$ cat config.mk
export PLATFORM = ihp-sg13g2
export DESIGN_NAME = clock_mode_ctrl
export DESIGN_NICKNAME = d
export VERILOG_FILES = /design/src/rtl/clock_pkg.sv /design/src/rtl/key_edge.sv /design/src/rtl/clock_mode_ctrl.sv
export SDC_FILE = /design/constraint.sdc
export NUM_CORES = 1
export LEC_CHECK = 0
export ABC_AREA = 1
export BUFFER_PORTS_ARGS = -buffer_cell sg13g2_buf_2
export CAP_MARGIN = 15
export CORE_MARGIN = 25
export CORE_UTILIZATION = 50
export CTS_CLUSTER_SIZE = 6
export DETAILED_ROUTE_END_ITERATION = 8
export PLACE_DENSITY_LB_ADDON = 0.1
export SKIP_LAST_GASP = 1
export SYNTH_ARGS = -nofsm -noshare
export SYNTH_HDL_FRONTEND = slang
export SYNTH_SLANG_ARGS = --single-unit
$ cat constraint.sdc
create_clock -name CLK -period 2 [get_ports CLK]
set_input_delay 0.4 -clock CLK [delete_from_list [all_inputs] [get_ports CLK]]
set_output_delay 0.4 -clock CLK [all_outputs]
set_load 0.03 [all_outputs]
$ cat src/rtl/clock_pkg.sv
// Shared types and helpers for the DE2 digital clock front panel.
// Contents: mode / field / panel-state enums, BCD bus width,
// one-hot destination encoder and edit-field blank mask.
package clock_pkg;

    localparam int BCD_W = 24;

    typedef enum logic [1:0] {
        MODE_CLOCK     = 2'd0,
        MODE_ALARM     = 2'd1,
        MODE_TIMER     = 2'd2,
        MODE_STOPWATCH = 2'd3
    } mode_e;

    typedef enum logic [1:0] {
        FIELD_SEC  = 2'd0,
        FIELD_MIN  = 2'd1,
        FIELD_HOUR = 2'd2
    } field_e;

    typedef enum logic [1:0] {
        ST_VIEW  = 2'd0,
        ST_EDIT  = 2'd1,
        ST_ALERT = 2'd2
    } state_e;

    // One-hot destination for command pulses, bit index = mode number.
    function automatic logic [3:0] mode_onehot(input mode_e m);
        return 4'b0001 << m;
    endfunction

    // Digit pair belonging to a field; bit5 is H1, bit0 is S0.
    function automatic logic [5:0] field_mask(input field_e f);
        logic [5:0] mask;
        case (f)
            FIELD_SEC:  mask = 6'b000011;
            FIELD_MIN:  mask = 6'b001100;
            FIELD_HOUR: mask = 6'b110000;
            default:    mask = 6'b000000;
        endcase
        return mask;
    endfunction

endpackage

$ cat src/rtl/key_edge.sv
// Key input conditioner: 2-flop synchronizer followed by a rising-edge
// detector giving a single-cycle event per press (no auto-repeat).
// Ports: CLK, RSTN (async active-low), key (raw level, 1 = pressed),
//        evt (one-cycle press event).
module key_edge (
    input  logic CLK,
    input  logic RSTN,
    input  logic key,
    output logic evt
);

    logic       sync1_r;
    logic       sync2_r;
    logic       prev_r;
    logic [1:0] fill_r;

    // Synchronizer, previous-sample history and warm-up counter. The edge
    // detector stays quiet until all three flops hold real samples, so a
    // key held through reset release is not mistaken for a press.
    always_ff @(posedge CLK or negedge RSTN) begin
        if (!RSTN) begin
            sync1_r <= 1'b0;
            sync2_r <= 1'b0;
            prev_r  <= 1'b0;
            fill_r  <= 2'd0;
        end else begin
            sync1_r <= key;
            sync2_r <= sync1_r;
            prev_r  <= sync2_r;
            if (fill_r != 2'd3) begin
                fill_r <= fill_r + 2'd1;
            end else begin
                fill_r <= fill_r;
            end
        end
    end

    assign evt = (fill_r == 2'd3) & sync2_r & ~prev_r;

endmodule

$ cat src/rtl/clock_mode_ctrl.sv
// Front-panel controller for the DE2 digital clock. Shares five keys and
// six HEX digits between the clock, alarm, timer and stopwatch blocks.
// Ports:
//   CLK, RSTN                     clock, async active-low reset
//   KEY_MODE/FIELD/RUN/UP/DN      raw key levels, 1 = pressed
//   CLK/ALM/TMR/SW_BCD            {H1,H0,M1,M0,S1,S0} digits per block
//   TMR_ACTIVE, TMR_DONE          timer running / reached-zero pulse
//   MODE, FIELD, EDIT_EN, ALERT   panel state
//   DST, UP_P, DN_P, RUN_P        one-hot destination + command pulses
//   DISP_BCD, DISP_BLANK          selected digits and blink mask
module clock_mode_ctrl
    import clock_pkg::*;
#(
    parameter int CLK_PER_SEC    = 5000,
    parameter int BLINK_HALF     = 2500,
    parameter int EDIT_TIMEOUT_S = 10,
    parameter int ALERT_S        = 30
) (
    input  logic             CLK,
    input  logic             RSTN,
    input  logic             KEY_MODE,
    input  logic             KEY_FIELD,
    input  logic             KEY_RUN,
    input  logic             KEY_UP,
    input  logic             KEY_DN,
    input  logic [BCD_W-1:0] CLK_BCD,
    input  logic [BCD_W-1:0] ALM_BCD,
    input  logic [BCD_W-1:0] TMR_BCD,
    input  logic [BCD_W-1:0] SW_BCD,
    input  logic             TMR_ACTIVE,
    input  logic             TMR_DONE,
    output logic [1:0]       MODE,
    output logic [1:0]       FIELD,
    output logic             EDIT_EN,
    output logic [3:0]       DST,
    output logic             UP_P,
    output logic             DN_P,
    output logic             RUN_P,
    output logic [BCD_W-1:0] DISP_BCD,
    output logic [5:0]       DISP_BLANK,
    output logic             ALERT
);

    localparam int SEC_W   = $clog2(CLK_PER_SEC);
    localparam int BLINK_W = $clog2(BLINK_HALF);
    localparam int IDLE_W  = $clog2(EDIT_TIMEOUT_S + 1);
    localparam int ALRT_W  = $clog2(ALERT_S + 1);

    logic ev_mode_s, ev_field_s, ev_run_s, ev_up_s, ev_dn_s, ev_any_s;
    logic sel_mode_s, sel_field_s, sel_run_s, sel_up_s, sel_dn_s;
    logic sec_tick_s, tmr_rise_s, edit_allowed_s, blink_clr_s;

    state_e             state_r;
    mode_e              mode_r;
    field_e             field_r;
    logic               edit_en_r, alert_r, phase_r, tmr_act_d_r;
    logic               up_p_r, dn_p_r, run_p_r;
    logic [3:0]         dst_r;
    logic [BCD_W-1:0]   disp_bcd_r;
    logic [5:0]         disp_blank_r;
    logic [SEC_W-1:0]   sec_cnt_r;
    logic [BLINK_W-1:0] blink_cnt_r;
    logic [IDLE_W-1:0]  idle_s_r;
    logic [ALRT_W-1:0]  alert_s_r;

    key_edge u_key_mode  (.CLK(CLK), .RSTN(RSTN), .key(KEY_MODE),  .evt(ev_mode_s));
    key_edge u_key_field (.CLK(CLK), .RSTN(RSTN), .key(KEY_FIELD), .evt(ev_field_s));
    key_edge u_key_run   (.CLK(CLK), .RSTN(RSTN), .key(KEY_RUN),   .evt(ev_run_s));
    key_edge u_key_up    (.CLK(CLK), .RSTN(RSTN), .key(KEY_UP),    .evt(ev_up_s));
    key_edge u_key_dn    (.CLK(CLK), .RSTN(RSTN), .key(KEY_DN),    .evt(ev_dn_s));

    assign ev_any_s   = ev_mode_s | ev_field_s | ev_run_s | ev_up_s | ev_dn_s;
    assign sec_tick_s = (sec_cnt_r == SEC_W'(CLK_PER_SEC - 1));
    assign tmr_rise_s = TMR_ACTIVE & ~tmr_act_d_r;
    // The timer may only be edited while it is stopped.
    assign edit_allowed_s = (mode_r == MODE_CLOCK) || (mode_r == MODE_ALARM) ||
                            ((mode_r == MODE_TIMER) && !TMR_ACTIVE);
    // Restart the blink so the digit being edited is shown at once.
    assign blink_clr_s = ((state_r == ST_EDIT) && (sel_up_s || sel_dn_s || sel_field_s)) ||
                         ((state_r == ST_VIEW) && sel_field_s && edit_allowed_s);

    // Fixed-priority pick of one key event per cycle: MODE > FIELD > RUN > UP > DN.
    always_comb begin
        sel_mode_s  = 1'b0;
        sel_field_s = 1'b0;
        sel_run_s   = 1'b0;
        sel_up_s    = 1'b0;
        sel_dn_s    = 1'b0;
        if (ev_mode_s) begin
            sel_mode_s = 1'b1;
        end else if (ev_field_s) begin
            sel_field_s = 1'b1;
        end else if (ev_run_s) begin
            sel_run_s = 1'b1;
        end else if (ev_up_s) begin
            sel_up_s = 1'b1;
        end else if (ev_dn_s) begin
            sel_dn_s = 1'b1;
        end else begin
            sel_mode_s = 1'b0;
        end
    end

    // Panel FSM with seconds base, blink generator and registered outputs.
    always_ff @(posedge CLK or negedge RSTN) begin
        if (!RSTN) begin
            state_r      <= ST_VIEW;
            mode_r       <= MODE_CLOCK;
            field_r      <= FIELD_SEC;
            edit_en_r    <= 1'b0;
            alert_r      <= 1'b0;
            phase_r      <= 1'b0;
            tmr_act_d_r  <= 1'b0;
            up_p_r       <= 1'b0;
            dn_p_r       <= 1'b0;
            run_p_r      <= 1'b0;
            dst_r        <= 4'd0;
            disp_bcd_r   <= {BCD_W{1'b0}};
            disp_blank_r <= 6'd0;
            sec_cnt_r    <= {SEC_W{1'b0}};
            blink_cnt_r  <= {BLINK_W{1'b0}};
            idle_s_r     <= {IDLE_W{1'b0}};
            alert_s_r    <= {ALRT_W{1'b0}};
        end else begin
            up_p_r      <= 1'b0;
            dn_p_r      <= 1'b0;
            run_p_r     <= 1'b0;
            dst_r       <= 4'd0;
            tmr_act_d_r <= TMR_ACTIVE;

            if (sec_tick_s) begin
                sec_cnt_r <= {SEC_W{1'b0}};
            end else begin
                sec_cnt_r <= sec_cnt_r + SEC_W'(1);
            end

            if (blink_clr_s) begin
                blink_cnt_r <= {BLINK_W{1'b0}};
                phase_r     <= 1'b0;
            end else if (blink_cnt_r == BLINK_W'(BLINK_HALF - 1)) begin
                blink_cnt_r <= {BLINK_W{1'b0}};
                phase_r     <= ~phase_r;
            end else begin
                blink_cnt_r <= blink_cnt_r + BLINK_W'(1);
            end

            case (mode_r)
                MODE_CLOCK:     disp_bcd_r <= CLK_BCD;
                MODE_ALARM:     disp_bcd_r <= ALM_BCD;
                MODE_TIMER:     disp_bcd_r <= TMR_BCD;
                MODE_STOPWATCH: disp_bcd_r <= SW_BCD;
                default:        disp_bcd_r <= {BCD_W{1'b0}};
            endcase

            case (state_r)
                ST_EDIT:  disp_blank_r <= phase_r ? field_mask(field_r) : 6'd0;
                ST_ALERT: disp_blank_r <= phase_r ? 6'b111111 : 6'd0;
                default:  disp_blank_r <= 6'd0;
            endcase

            // Timer expiry overrides everything, including same-cycle keys.
            if (TMR_DONE) begin
                state_r   <= ST_ALERT;
                mode_r    <= MODE_TIMER;
                field_r   <= FIELD_SEC;
                edit_en_r <= 1'b0;
                alert_r   <= 1'b1;
                alert_s_r <= {ALRT_W{1'b0}};
            end else begin
                case (state_r)
                    ST_VIEW: begin
                        if (sel_mode_s) begin
                            mode_r <= mode_e'(mode_r + 2'd1);
                        end else if (sel_field_s && edit_allowed_s) begin
                            state_r   <= ST_EDIT;
                            edit_en_r <= 1'b1;
                            field_r   <= FIELD_SEC;
                            idle_s_r  <= {IDLE_W{1'b0}};
                        end else if (sel_run_s && (mode_r >= MODE_TIMER)) begin
                            run_p_r <= 1'b1;
                            dst_r   <= mode_onehot(mode_r);
                        end else begin
                            state_r <= ST_VIEW;
                        end
                    end
                    ST_EDIT: begin
                        if (tmr_rise_s && (mode_r == MODE_TIMER)) begin
                            state_r   <= ST_VIEW;
                            edit_en_r <= 1'b0;
                            field_r   <= FIELD_SEC;
                        end else if (ev_any_s) begin
                            idle_s_r <= {IDLE_W{1'b0}};
                            if (sel_mode_s) begin
                                state_r   <= ST_VIEW;
                                edit_en_r <= 1'b0;
                                field_r   <= FIELD_SEC;
                            end else if (sel_field_s) begin
                                if (field_r == FIELD_HOUR) begin
                                    state_r   <= ST_VIEW;
                                    edit_en_r <= 1'b0;
                                    field_r   <= FIELD_SEC;
                                end else begin
                                    field_r <= field_e'(field_r + 2'd1);
                                end
                            end else if (sel_run_s) begin
                                state_r   <= ST_VIEW;
                                edit_en_r <= 1'b0;
                                field_r   <= FIELD_SEC;
                                if (mode_r == MODE_TIMER) begin
                                    run_p_r <= 1'b1;
                                    dst_r   <= mode_onehot(mode_r);
                                end else begin
                                    run_p_r <= 1'b0;
                                end
                            end else if (sel_up_s) begin
                                up_p_r <= 1'b1;
                                dst_r  <= mode_onehot(mode_r);
                            end else begin
                                dn_p_r <= 1'b1;
                                dst_r  <= mode_onehot(mode_r);
                            end
                        end else if (sec_tick_s) begin
                            if (idle_s_r == IDLE_W'(EDIT_TIMEOUT_S - 1)) begin
                                state_r   <= ST_VIEW;
                                edit_en_r <= 1'b0;
                                field_r   <= FIELD_SEC;
                            end else begin
                                idle_s_r <= idle_s_r + IDLE_W'(1);
                            end
                        end else begin
                            idle_s_r <= idle_s_r;
                        end
                    end
                    ST_ALERT: begin
                        // The key that dismisses the alert is swallowed.
                        if (ev_any_s) begin
                            state_r <= ST_VIEW;
                            alert_r <= 1'b0;
                        end else if (sec_tick_s) begin
                            if (alert_s_r == ALRT_W'(ALERT_S - 1)) begin
                                state_r <= ST_VIEW;
                                alert_r <= 1'b0;
                            end else begin
                                alert_s_r <= alert_s_r + ALRT_W'(1);
                            end
                        end else begin
                            alert_s_r <= alert_s_r;
                        end
                    end
                    default: begin
                        state_r   <= ST_VIEW;
                        edit_en_r <= 1'b0;
                        alert_r   <= 1'b0;
                    end
                endcase
            end
        end
    end

    assign MODE       = mode_r;
    assign FIELD      = field_r;
    assign EDIT_EN    = edit_en_r;
    assign ALERT      = alert_r;
    assign DST        = dst_r;
    assign UP_P       = up_p_r;
    assign DN_P       = dn_p_r;
    assign RUN_P      = run_p_r;
    assign DISP_BCD   = disp_bcd_r;
    assign DISP_BLANK = disp_blank_r;

endmodule

==> results of run 1 <==
[final cells by class]
| class | instances | area share |
|---|---|---|
| sequential | 103 | 0.4931 |
| multi-input combinational | 323 | 0.2819 |
| timing repair buffer | 180 | 0.1537 |
| clock buffer | 17 | 0.03830 |
| inverter | 51 | 0.02819 |
| clock inverter | 9 | 0.004787 |
[sequential cells by signal, indices dropped and copies added (netlist names), 2 cells and up]
signal / cells
alert_s_r: 5
state_r: 2
DST: 4
u_key_up.fill_r: 2
u_key_field.fill_r: 2
u_key_dn.fill_r: 2
u_key_run.fill_r: 2
blink_cnt_r: 12
MODE: 2
sec_cnt_r: 13
DISP_BCD: 24
DISP_BLANK: 3
idle_s_r: 4
u_key_mode.fill_r: 2
FIELD: 2
[kinds of logic after synthesis]
logic type / synth area share
AO/OA/AOI/OAI: 0.09003
AND/OR/NAND/NOR: 0.2442
buffers and inverters: 0.04731
flip-flops: 0.6063
XOR/XNOR: 0.01221
[report_power, final]
group	internal (mW)	switching, mW
Clock	0.617	0.491
Sequential	2.89	0.0364
Combinational	0.157	0.225
Total	3.66	0.753
[through the flow]
stage	area, µm²	setup WS [ns]
2_1_floorplan	8324	0.8032
3_3_place_gp	9792	0.5923
3_5_place_dp	9792	0.5203
4_1_cts	10230	0.6340
5_1_grt	10230	0.4352
6_report	10230	0.6208
[Yosys cell counts]
library cell    n
o21ai_1        13
nor2b_2         2
nor3_2          2
dfrbpq_1      103
nand2b_1        8
nand2_2         4
nor4_1          3
xnor2_1         5
nor3_1         35
inv_4           1
nor4_2          2
a21o_1          2
buf_2           2
xor2_1          2
nor2_2          2
nor2_1         56
inv_1          47
a22oi_1        50
buf_1          12
and2_1          2
nand3b_1        3
nor2b_1        11
nand2_1        89
nand3_1        21
a21oi_1         7
inv_2           3
nand4_1         4
[worst paths after layout]
check	end	slack (ns)
max	idle_s_r[3]	0.62
max in group asynchronous	ALERT	1.16
min in group asynchronous	blink_cnt_r[5]	0.31
min	u_key_field.sync1_r	0.15
max reg2reg	idle_s_r[3]	0.62
min reg2reg	u_key_run.sync2_r	0.19
[metal layers]
| layer | GRT usage | up-vias |
|---|---|---|
| Metal5 | 0 | - |
| Metal4 | 0 | 2 |
| Metal3 | 0.1097 | 77 |
| Metal2 | 0.2004 | 1827 |
| Metal1 | - | 2111 |
==> impl_metrics.tcl, run 1 <==
set metrics [dict create \
    via_count_of_the_first_global_routing_pass 3968 \
    numClockSinks 103 \
    cts.hold.buffers_added 0 \
    core_ar_um2 15990 \
    vdd_ir_drop_max_uv 8388 \
    mostFrequentLayoutCells "buf_2 (147), dfrbpq_1 (103), nand2_1 (89)" \
    clock_skew_ns 0.005862 \
    fin_cells 683 \
    initial_antenna_violation_count 0 \
    final_max_slew_viol_count 0 \
    postSynthAreaPerCell_um2 16.95 \
    routabilityCongestion 0.6440 \
    cap_viol_max_count 0 \
    crit_buf_inv 1 \
    final_antenna_net_count 0 \
    synthesis.nets 596 \
    grt_usage 0.07493 \
    final_hold_viol_count 0 \
    multiInputGateArea_um2 2885 \
    detailroute.wirelength.metal3_um 7422 \
    worstReg2RegStart "u_key_mode.prev_r" \
    whs_path_depth 1 \
    post-cts-setup-buffers 0 \
    critPathSlowestCell "o21ai_1" \
    worst_path_most_repeated_cell "nand2_1" \
    number_of_resized_instances_in_the_post_cts_repair_step 0 \
    globalRoute.totalOverflow 0 \
    holdCritStartpoint "KEY_FIELD" \
    grt_first_pass_wirelength_um 26740 \
    clock_path_buffers 2 \
    route.top_layer_used "Metal5" \
    slew_margin_rel 0.8208 \
    finish.utilization 0.6401 \
    dr.first_iter.drc_count 249 \
    ctsHtreeMaxLevel 4 \
    arrival_ns 1.58 \
    synth-seq-cells 103 \
    top_fanout_value_on_the_critical_path 8 \
    remaining_drc_errors 0 \
    critical_path_class "reg2reg" \
    ys_seq_area_frac 0.6063 \
    finalHoldWorstSlack_ns 0.1459 \
    synthesis.area_um2 8324 \
    routedWlPerCell_um 26.21 \
    cp_slowest_stage_delay_ns 0.32 \
    cts_tree "done" \
    holdCritPathClass "in2reg" \
    worst_setup_path_end_kind "flop" \
    worst-endpoint-required_ns 2.20 \
    setup_repair_after_global_routing_missed_its_margin "no" \
    floorplan.initialDensity 0.5207 \
    drt_pass1_iterations 4 \
    max_fanout_violation_count 1 \
    critical_path.cell_chain "inv_1 -> nand2_1 -> nor2_2 -> nor2_2 -> nand2_2 -> nor2b_2 -> nand2_1 -> o21ai_1 -> nand2_1 -> o21ai_1" \
    grt_max_degree 17 \
    final_min_period_over_clock_period 0.6896 \
    finalSetupTns_ns 0 \
    detail_route.wirelength_um 17900 \
    routed-via-count 4017 \
    min_period_ns 1.379 \
    metal2_length_um 9995 \
    cellLeakagePower_nw 418.4 \
    dp.final_hpwl_um 14920 \
    numCtsBuffers 17 \
    wl_metal4_um 479 \
    worstMarginPinSlew_ns 0.4493 \
    fmaxAchievable_mhz 725.1 \
    nets 781 \
    power.total_mw 4.414 \
    yosys-top-cells-area "dfrbpq_1 (61%), nand2_1 (7.8%), a22oi_1 (6.5%), nor2_1 (4.9%), nor3_1 (3.8%)" \
    synth_area_leader_cell "dfrbpq_1" \
    fillCellCount 814 \
    yosys.cell_types.count 27 \
    critical_path.startpoint_type "flop" \
    tapCellCount 0 \
    violations "fanout limit" \
    netlist_instances 491 \
    clock_latency_ns 0.34 \
    power_density_nw_per_um2 431.4 \
    fraction_of_post_synthesis_cell_area_in_the_top_cell_type_by_area 0.6063 \
    floorplan.die.height_um 179.0 \
    number_of_diodes 0 \
    layout.area.seq_um2 5046 \
    worst-path-stages 10 \
    die-area_um2 32050 \
    syn_to_final_growth_pct 22.93 \
    placement_rows 33 \
    startpoint "u_key_mode.prev_r" \
    status "finished, violations left" \
    finalSetupViolCount 0 \
    share_of_final_layout_standard_cells_stronger_than_drive_strength_1 0.2635 \
    num_io_pins 148 \
    worst_setup_hold_path_clk_slew_ns 0.04 \
    numPlacedInstances 657 \
    io_buffer_count 147 \
    avgViaCountPerCell 5.881 \
    layout_commonest_cell "buf_2" \
    timing.reg2reg.worst_path_depth 10 \
    clockRootBuffer "buf_4" \
    yosys_warnings 1 \
    fp.dieW_um 179.0 \
    critical_path.top_delay_family "simple AND/OR/NAND/NOR gates" \
]
(Power assumes the default switching activity.)
==> run 2, diff against run 1 <==
Settings changed: CORE_UTILIZATION 50 to 47.
Clock period 2 ns to 1.2 ns, I/O delays scaled along.
==> impl_metrics.tcl, run 2 (same netlist as run 1, synthesis figures left out) <==
set metrics [dict create \
    grt_first_pass_wirelength_um 29120 \
    clock_latency_ns 0.34 \
    cap_viol_max_count 0 \
    die-area_um2 33520 \
    power.total_mw 7.433 \
    cellLeakagePower_nw 439.4 \
    grt_max_degree 17 \
    routedWlPerCell_um 25.63 \
    num_io_pins 148 \
    final_antenna_net_count 0 \
    routabilityCongestion 0.6315 \
    numCtsBuffers 17 \
    power_density_nw_per_um2 668.0 \
    layout_commonest_cell "buf_2" \
    min_period_ns 1.209 \
    slew_margin_rel 0.8477 \
    globalRoute.totalOverflow 0 \
    status "finished, violations left" \
    number_of_diodes 0 \
    arrival_ns 1.43 \
    detail_route.wirelength_um 19510 \
    clock_power_share 0.249 \
    routed-via-count 4341 \
    io_buffer_count 147 \
    critical_path.startpoint_type "flop" \
    drt_pass1_iterations 4 \
    tapCellCount 0 \
    share_of_final_layout_standard_cells_stronger_than_drive_strength_1 0.3127 \
    startpoint "sec_cnt_r[1]" \
    timing.final.ws_setup_ns -0.009155 \
    cell_internal_pwr_mw 6.147 \
    worst-endpoint-required_ns 1.42 \
    ctsHtreeMaxLevel 4 \
    sequential_cell_fraction_of_total_power 0.656 \
    remaining_drc_errors 0 \
    holdCritPathClass "in2reg" \
    switching_power_mw 1.286 \
    fillCellCount 857 \
    largest_reg_flops 24 \
    vdd_ir_drop_max_uv 10350 \
    fin_cells 761 \
    cts_tree "done" \
    nets 859 \
    final_max_slew_viol_count 0 \
    avgViaCountPerCell 5.704 \
    worst_setup_hold_path_clk_slew_ns 0.04 \
    finalSetupViolCount 1 \
    setup_repair_after_global_routing_missed_its_margin "yes" \
    placement_rows 34 \
    grt_usage 0.07664 \
    mostFrequentLayoutCells "buf_2 (165), dfrbpq_1 (102), nand2_1 (81), buf_1 (81), inv_1 (56)" \
    fmaxAchievable_mhz 827.0 \
    clock_path_buffers 2 \
    core_ar_um2 17030 \
    violations "fanout limit, setup timing" \
    worstMarginPinSlew_ns 0.3819 \
    numClockSinks 103 \
    max_fanout_violation_count 1 \
    worstReg2RegStart "sec_cnt_r[1]" \
    initial_antenna_violation_count 0 \
    clock_skew_ns 0.005617 \
    dp.final_hpwl_um 15920 \
    holdCritStartpoint "ALM_BCD[14]" \
    worst_setup_path_end_kind "flop" \
    combinational_fraction_of_design_power 0.095 \
    dr.first_iter.drc_count 215 \
    floorplan.die.height_um 183.1 \
    via_count_of_the_first_global_routing_pass 4329 \
    floorplan.initialDensity 0.4889 \
    critical_path_class "reg2reg" \
    syn_to_final_growth_pct 33.67 \
    p_sw_frac 0.1730 \
    clockRootBuffer "buf_4" \
    numPlacedInstances 711 \
    final_min_period_over_clock_period 1.008 \
    fp.dieW_um 183.1 \
    final_hold_viol_count 0 \
    top_fanout_value_on_the_critical_path 5 \
]
run 2: area by class of cell:
type                       instances  area [µm²]  area share
sequential                       103        5048      0.4536
clock inverter                     9       48.99    0.004402
timing repair buffer             258        2306      0.2072
multi-input combinational        323        3041      0.2733
clock buffer                      17       391.9     0.03522
inverter                          51       292.1     0.02625
run 2: timing repair:
item,4_1_cts,5_1_grt
hold buffers,6,0
cloned,0,0
endpoints found under the hold margin,6,0
pin swaps,0,17
setup buffers,1,19
endpoints found under the setup margin,5,38
resized for setup,1,41
run 2: power groups by stage:
stage	Sequential, mW	Combinational (mW)	Clock (mW)
after detailed placement	4.92	0.680	0
after floorplan	4.99	0.251	0
after global placement	4.92	0.662	0
final	4.88	0.706	1.85
after CTS	4.87	0.691	1.90
after global routing	4.89	0.766	2.04
run 2: stage by stage:
step | hold WS, ns | worst slack [ns] | util | TNS [ns] | cell area [µm²]
final | 0.09205 | -0.009155 | 0.6536 | -0.009155 | 11130
after global routing | 0.07341 | -0.1441 | 0.6536 | -0.7523 | 11130
after CTS | 0.07730 | 0.01406 | 0.6363 | 0 | 10830
after detailed placement | 0.1845 | -0.02435 | 0.6036 | -0.03997 | 10280
after global placement | 0.1849 | -0.03500 | 0.6032 | -0.03698 | 10270
after floorplan | 0.1836 | 0.03105 | - | 0 | 8324
run 2: metal layers:
layer	global-route usage	routed length, µm	vias up
Metal5	0	0	-
Metal3	0.1217	8475	80
Metal2	0.1926	10660	2000
Metal1	-	-	2261
Metal4	0	370	0
run 2: critical path, stage by stage (launching register included):
cell and delay, ns:
dfrbpq_1 0.18, buf_2 0.08, nand2_2 0.07, nor3_2 0.11, nand4_1 0.17, nor3_2 0.19
nand3_1 0.13, nand2_1 0.06, nor2b_2 0.09
run 2: final timing paths:
kind | endpoint | slack [ns] | cells past startpoint
max | sec_cnt_r[12] | -0.009 | 8
min | DISP_BCD[14] | 0.09 | 3
max reg2reg | sec_cnt_r[12] | -0.009 | 8
min reg2reg | u_key_mode.sync2_r | 0.19 | 0
max in group asynchronous | DISP_BLANK[4] | 0.55 | 4
min in group asynchronous | DST[1] | 0.25 | 2
